### config.mk
export PLATFORM = ihp-sg13g2
export DESIGN_NAME = multicycle_controller
export DESIGN_NICKNAME = d
export VERILOG_FILES = /design/src/rtl/multicycle_controller.sv
export SDC_FILE = /design/constraint.sdc
export NUM_CORES = 1
export LEC_CHECK = 0
export BUFFER_PORTS_ARGS = -buffer_cell sg13g2_buf_2
export CORE_MARGIN = 18
export CORE_UTILIZATION = 31
export CTS_BUF_LIST = sg13g2_buf_8
export CTS_CLUSTER_DIAMETER = 30
export DETAILED_ROUTE_END_ITERATION = 8
export GPL_ROUTABILITY_DRIVEN = 0
export GPL_TIMING_DRIVEN = 1
export HOLD_SLACK_MARGIN = 0.08
export MAX_ROUTING_LAYER = Metal4
export PLACE_DENSITY = 0.56
export SYNTH_ARGS = -nofsm -noshare
export SYNTH_HDL_FRONTEND = slang
export SYNTH_SLANG_ARGS = --single-unit
### constraint.sdc
create_clock -name clk -period 2.5 [get_ports clk]
set_input_delay 0.5 -clock clk [delete_from_list [all_inputs] [get_ports clk]]
set_output_delay 0.5 -clock clk [all_outputs]
set_load 0.1 [all_outputs]
### src/rtl/multicycle_controller.sv
// Sequencing FSM for the multi-cycle RV32I-subset core: drives all datapath enables and selects.
// Optional macro CTRL_BNE_EN makes bne legal in BRANCH; undefined, bne traps.
module multicycle_controller #(
  parameter int unsigned WAIT_LIMIT = 15
) (
  input  logic        clk,
  input  logic        reset,
  input  logic [31:0] instruction,
  input  logic        Z,
  input  logic        mem_ready,
  output logic        mem_req,
  output logic        adr_sel,
  output logic        dmem_wren,
  output logic        ir_wren,
  output logic        pc_wren,
  output logic        regfile_wren,
  output logic [1:0]  alu_asel,
  output logic [1:0]  alu_bsel,
  output logic [1:0]  ximm_sel,
  output logic [2:0]  alu_control,
  output logic [1:0]  result_sel,
  output logic        trap
);

  typedef enum logic [3:0] {
    StFetch, StDecode, StMemAdr, StMemRd, StMemWb, StMemWr,
    StExR, StExI, StAluWb, StBranch, StJal, StTrap
  } state_e;

  localparam logic [6:0] OpLoad   = 7'b0000011;
  localparam logic [6:0] OpStore  = 7'b0100011;
  localparam logic [6:0] OpReg    = 7'b0110011;
  localparam logic [6:0] OpImm    = 7'b0010011;
  localparam logic [6:0] OpBranch = 7'b1100011;
  localparam logic [6:0] OpJal    = 7'b1101111;

  localparam logic [2:0] AluAdd = 3'b000;
  localparam logic [2:0] AluSub = 3'b001;
  localparam logic [2:0] AluAnd = 3'b010;
  localparam logic [2:0] AluOr  = 3'b011;
  localparam logic [2:0] AluSlt = 3'b101;

  localparam logic [7:0] WaitLimit = 8'(WAIT_LIMIT);

  state_e     state_q, state_d;
  logic [7:0] wait_q, wait_d;

  logic [6:0] opcode;
  logic [2:0] funct3;
  logic       funct7_b5;
  logic [2:0] f3_op;
  logic       f3_ok;
  logic       wait_expired;
  logic       unused_instr;

  assign opcode       = instruction[6:0];
  assign funct3       = instruction[14:12];
  assign funct7_b5    = instruction[30];
  assign wait_expired = (wait_q == WaitLimit) && !mem_ready;
  assign unused_instr = ^{instruction[31], instruction[29:15], instruction[11:7]};

  // funct3 -> ALU op shared by EXR and EXI; sub is layered on top for EXR only.
  always_comb begin
    f3_op = AluAdd;
    f3_ok = 1'b1;
    case (funct3)
      3'b000:  f3_op = AluAdd;
      3'b111:  f3_op = AluAnd;
      3'b110:  f3_op = AluOr;
      3'b010:  f3_op = AluSlt;
      default: f3_ok = 1'b0;
    endcase
  end

  always_comb begin
    state_d      = state_q;
    wait_d       = '0;
    mem_req      = 1'b0;
    adr_sel      = 1'b0;
    dmem_wren    = 1'b0;
    ir_wren      = 1'b0;
    pc_wren      = 1'b0;
    regfile_wren = 1'b0;
    alu_asel     = 2'b00;
    alu_bsel     = 2'b00;
    ximm_sel     = 2'b00;
    alu_control  = AluAdd;
    result_sel   = 2'b00;
    trap         = 1'b0;

    unique case (state_q)
      StFetch: begin
        mem_req    = 1'b1;
        alu_bsel   = 2'b10;
        result_sel = 2'b10;
        if (mem_ready) begin
          ir_wren = 1'b1;
          pc_wren = 1'b1;
          state_d = StDecode;
        end else if (wait_expired) begin
          state_d = StTrap;
        end else begin
          wait_d = wait_q + 8'd1;
        end
      end
      StDecode: begin
        alu_asel = 2'b01;
        alu_bsel = 2'b01;
        ximm_sel = (opcode == OpJal) ? 2'b11 : 2'b10;
        case (opcode)
          OpLoad, OpStore: state_d = StMemAdr;
          OpReg:           state_d = StExR;
          OpImm:           state_d = StExI;
          OpBranch:        state_d = StBranch;
          OpJal:           state_d = StJal;
          default:         state_d = StTrap;
        endcase
      end
      StMemAdr: begin
        alu_asel = 2'b10;
        alu_bsel = 2'b01;
        ximm_sel = (opcode == OpStore) ? 2'b01 : 2'b00;
        state_d  = (opcode == OpStore) ? StMemWr : StMemRd;
      end
      StMemRd: begin
        mem_req = 1'b1;
        adr_sel = 1'b1;
        if (mem_ready) begin
          state_d = StMemWb;
        end else if (wait_expired) begin
          state_d = StTrap;
        end else begin
          wait_d = wait_q + 8'd1;
        end
      end
      StMemWb: begin
        result_sel   = 2'b01;
        regfile_wren = 1'b1;
        state_d      = StFetch;
      end
      StMemWr: begin
        mem_req   = 1'b1;
        adr_sel   = 1'b1;
        dmem_wren = 1'b1;
        if (mem_ready) begin
          state_d = StFetch;
        end else if (wait_expired) begin
          state_d = StTrap;
        end else begin
          wait_d = wait_q + 8'd1;
        end
      end
      StExR: begin
        alu_asel    = 2'b10;
        alu_control = (funct3 == 3'b000 && funct7_b5) ? AluSub : f3_op;
        state_d     = (f3_ok && (!funct7_b5 || funct3 == 3'b000)) ? StAluWb : StTrap;
      end
      StExI: begin
        alu_asel    = 2'b10;
        alu_bsel    = 2'b01;
        alu_control = f3_op;
        state_d     = f3_ok ? StAluWb : StTrap;
      end
      StAluWb: begin
        regfile_wren = 1'b1;
        state_d      = StFetch;
      end
      StBranch: begin
        alu_asel    = 2'b10;
        alu_control = AluSub;
        case (funct3)
          3'b000: begin
            pc_wren = Z;
            state_d = StFetch;
          end
`ifdef CTRL_BNE_EN
          3'b001: begin
            pc_wren = ~Z;
            state_d = StFetch;
          end
`endif
          default: state_d = StTrap;
        endcase
      end
      StJal: begin
        alu_asel = 2'b01;
        alu_bsel = 2'b10;
        pc_wren  = 1'b1;
        state_d  = StAluWb;
      end
      StTrap: begin
        trap = 1'b1;
      end
      default: state_d = StTrap;
    endcase
  end

  always_ff @(posedge clk) begin
    if (reset) begin
      state_q <= StFetch;
      wait_q  <= '0;
    end else begin
      state_q <= state_d;
      wait_q  <= wait_d;
    end
  end

endmodule

==> flow_summary.ini <==
[status]
status = completed

[power_and_ir_drop]
clockPowerShare = 0.120
pwr_density_cell_nw_per_um2 = 470
swShare = 0.513
p_sw_mw = 0.569
p_seq_frac = 0.279
intPower_mw = 0.540
cellLeakagePower_nw = 231
comb_power_share = 0.602
vdd_drop_max_v = 0.00261

[cells_and_area]
nets = 239
antenna_cells = 0
area_delta_synth_final_pct = 20.7
fillers = 400
final_cell_mix = buf_2 (32), nor2_1 (20), nand2_1 (14)
final_common_cell = buf_2
final_layout_size_suffix_gt1_frac = 0.204

[place]
hpwl_mm = 3.44
io_buffers = 32
dp_slack_ns = 0.792

[floorplanning]
die-area_um2 = 13300
die_h_um = 115
die_x_um = 115
taps = 0
io-pin-count = 54
start_util = 0.328
rows = 20
core-area_um2 = 5950

[sta]
drv_slew = 0
fin_crit_sh = 0.730
rsz0062_at_grt = false
drv_fanout = 0
setup_ws_ns = 0.675
finalSetupViolCount = 0
tns_ns = 0
fin_worst_skew_ns = 0.000352
slew_headroom = 0.912
worstMarginPinSlew_ns = 0.222
hold_slack_ns = 0.318
finalHoldViolCount = 0
period_needed_ns = 1.82
fmax_ghz = 0.548

[clock_network]
clockRootBuffer = buf_8
clk_path_buf_depth = 2
cts_htree_levels = 1
cts_sinks = 12
path_clk_slew_ns = 0.03
cts_buffers = 3
cts_tree = built
ctsHoldBuffers = 0
clk_latency_ns = 0.13
ctsResizeCount = 0
cts_setup_buffers = 0

[yosys]
postSynthAreaPerCell_um2 = 12.7
ys_ff_latch = 12
synth_ff_type = dfrbpq_1
ys_seq_area_frac = 0.301
synth_area_leaders = dfrbpq_1 (30%), nor2_1 (7.4%), nand2_1 (5.2%), a21oi_1 (5.1%), nand3_1 (5.1%)
synth_area_um2 = 1950
yosys.area.top_type_share = 0.301
synth_cells = 154
yosys.area.top_type = dfrbpq_1
ys_warn_count = 1
ys_types = 32

[global_routing]
grt_pass1_vias = 1187
grtUsageTotal = 0.0590
grt_pass1_wl_mm = 6.74
antenna_found_initial = 0
gr-total-overflow = 0
grt_max_degree = 9

[worst_setup_path]
path_max_fanout = 7
cp-end-kind = output port
critPathKind = register to output port
worstPathRequired_ns = 2.00
worst_ep_arrival_time_ns = 1.32
start_kind = register

[detailed_routing]
firstDrtPassIters = 4
wl_per_cell_um = 20.1
vias = 1128
drt_iter0_markers = 70
ant_nets = 0
drc = 0
vias_per_cell = 5.61
drt_wl_total_mm = 4.05

[flow_run]
drv_cap = 0

[hold_path]
hp-class = register to register
-- layout make-up --
class / count / area (µm²) / area share
timing repair buffer: 40 / 348 / 0.148
inverter: 7 / 38.1 / 0.0162
clock buffer: 3 / 70.8 / 0.0300
tie: 12 / 87.1 / 0.0369
sequential: 12 / 588 / 0.249
multi-input combinational: 127 / 1230 / 0.520
-- power by group through the flow --
stage               combinational, mW  clock (mW)  sequential, mW
finish                          0.667       0.133           0.309
global route                    0.714       0.142           0.312
CTS                             0.672       0.136           0.310
detailed placement              0.670           0           0.312
global placement                0.664           0           0.312
floorplan                       0.555           0           0.305
-- cells in the mapped netlist (4+ instances only) --
| cell type | instances |
|---|---|
| a21oi_1 | 11 |
| and2_1 | 5 |
| and3_1 | 4 |
| dfrbpq_1 | 12 |
| inv_1 | 7 |
| nand2_1 | 14 |
| nand3_1 | 11 |
| nor2_1 | 20 |
| nor2b_1 | 6 |
| nor3_1 | 9 |
| o21ai_1 | 9 |
| or2_1 | 4 |
| xor2_1 | 6 |
-- registers in the layout (all words and copies together), names as in the netlist --
name	flops
wait_q	8
state_q	4
-- final timing paths --
check	cells after the start	startpoint	slack, ns	end
setup reg to reg	7	state_q[1]$_SDFFE_PP0N_	1.26	wait_q[6]$_SDFF_PP0_
hold / removal	1	wait_q[0]$_SDFF_PP0_	0.32	wait_q[0]$_SDFF_PP0_
hold reg to reg	1	wait_q[0]$_SDFF_PP0_	0.32	wait_q[0]$_SDFF_PP0_
setup / recovery	6	state_q[1]$_SDFFE_PP0N_	0.68	ximm_sel[0]
-- stage by stage --
step	util	instances	total power, mW	instance area (µm²)
after global routing	0.396	201	1.17	2360
final	0.396	201	1.11	2360
after detailed placement	0.384	198	0.982	2290
after CTS	0.396	201	1.12	2360
after floorplan	-	165	0.861	2030
after global placement	0.384	198	0.975	2290
-- layer usage --
metal | part of all wire | routed length [µm] | vias up | GRT usage
Metal5 | 0 | 0 | - | -
Metal4 | 0.0094 | 38 | 0 | 0
Metal3 | 0.44 | 1770 | 13 | 0.0663
Metal2 | 0.55 | 2240 | 495 | 0.108
Metal1 | - | - | 620 | -
-- worst max-delay path, cell delays in order, from the launching register on --
cell      delay (ns)
dfrbpq_1        0.21
buf_1           0.15
nor2b_1         0.24
and2_1          0.17
a22oi_1         0.08
nor3_1          0.11
buf_2           0.25
-- cells by family (layout without fill, tap and decap cells) --
family,count (synthesis),count (layout),share of synthesized area
xor+xnor,9,9,0.0669
buf+inv,14,50,0.0678
flops,12,12,0.301
other cells,1,12,0.00371
simple gates,89,89,0.409
compound gates,29,29,0.151
(Power assumes the default switching activity.)
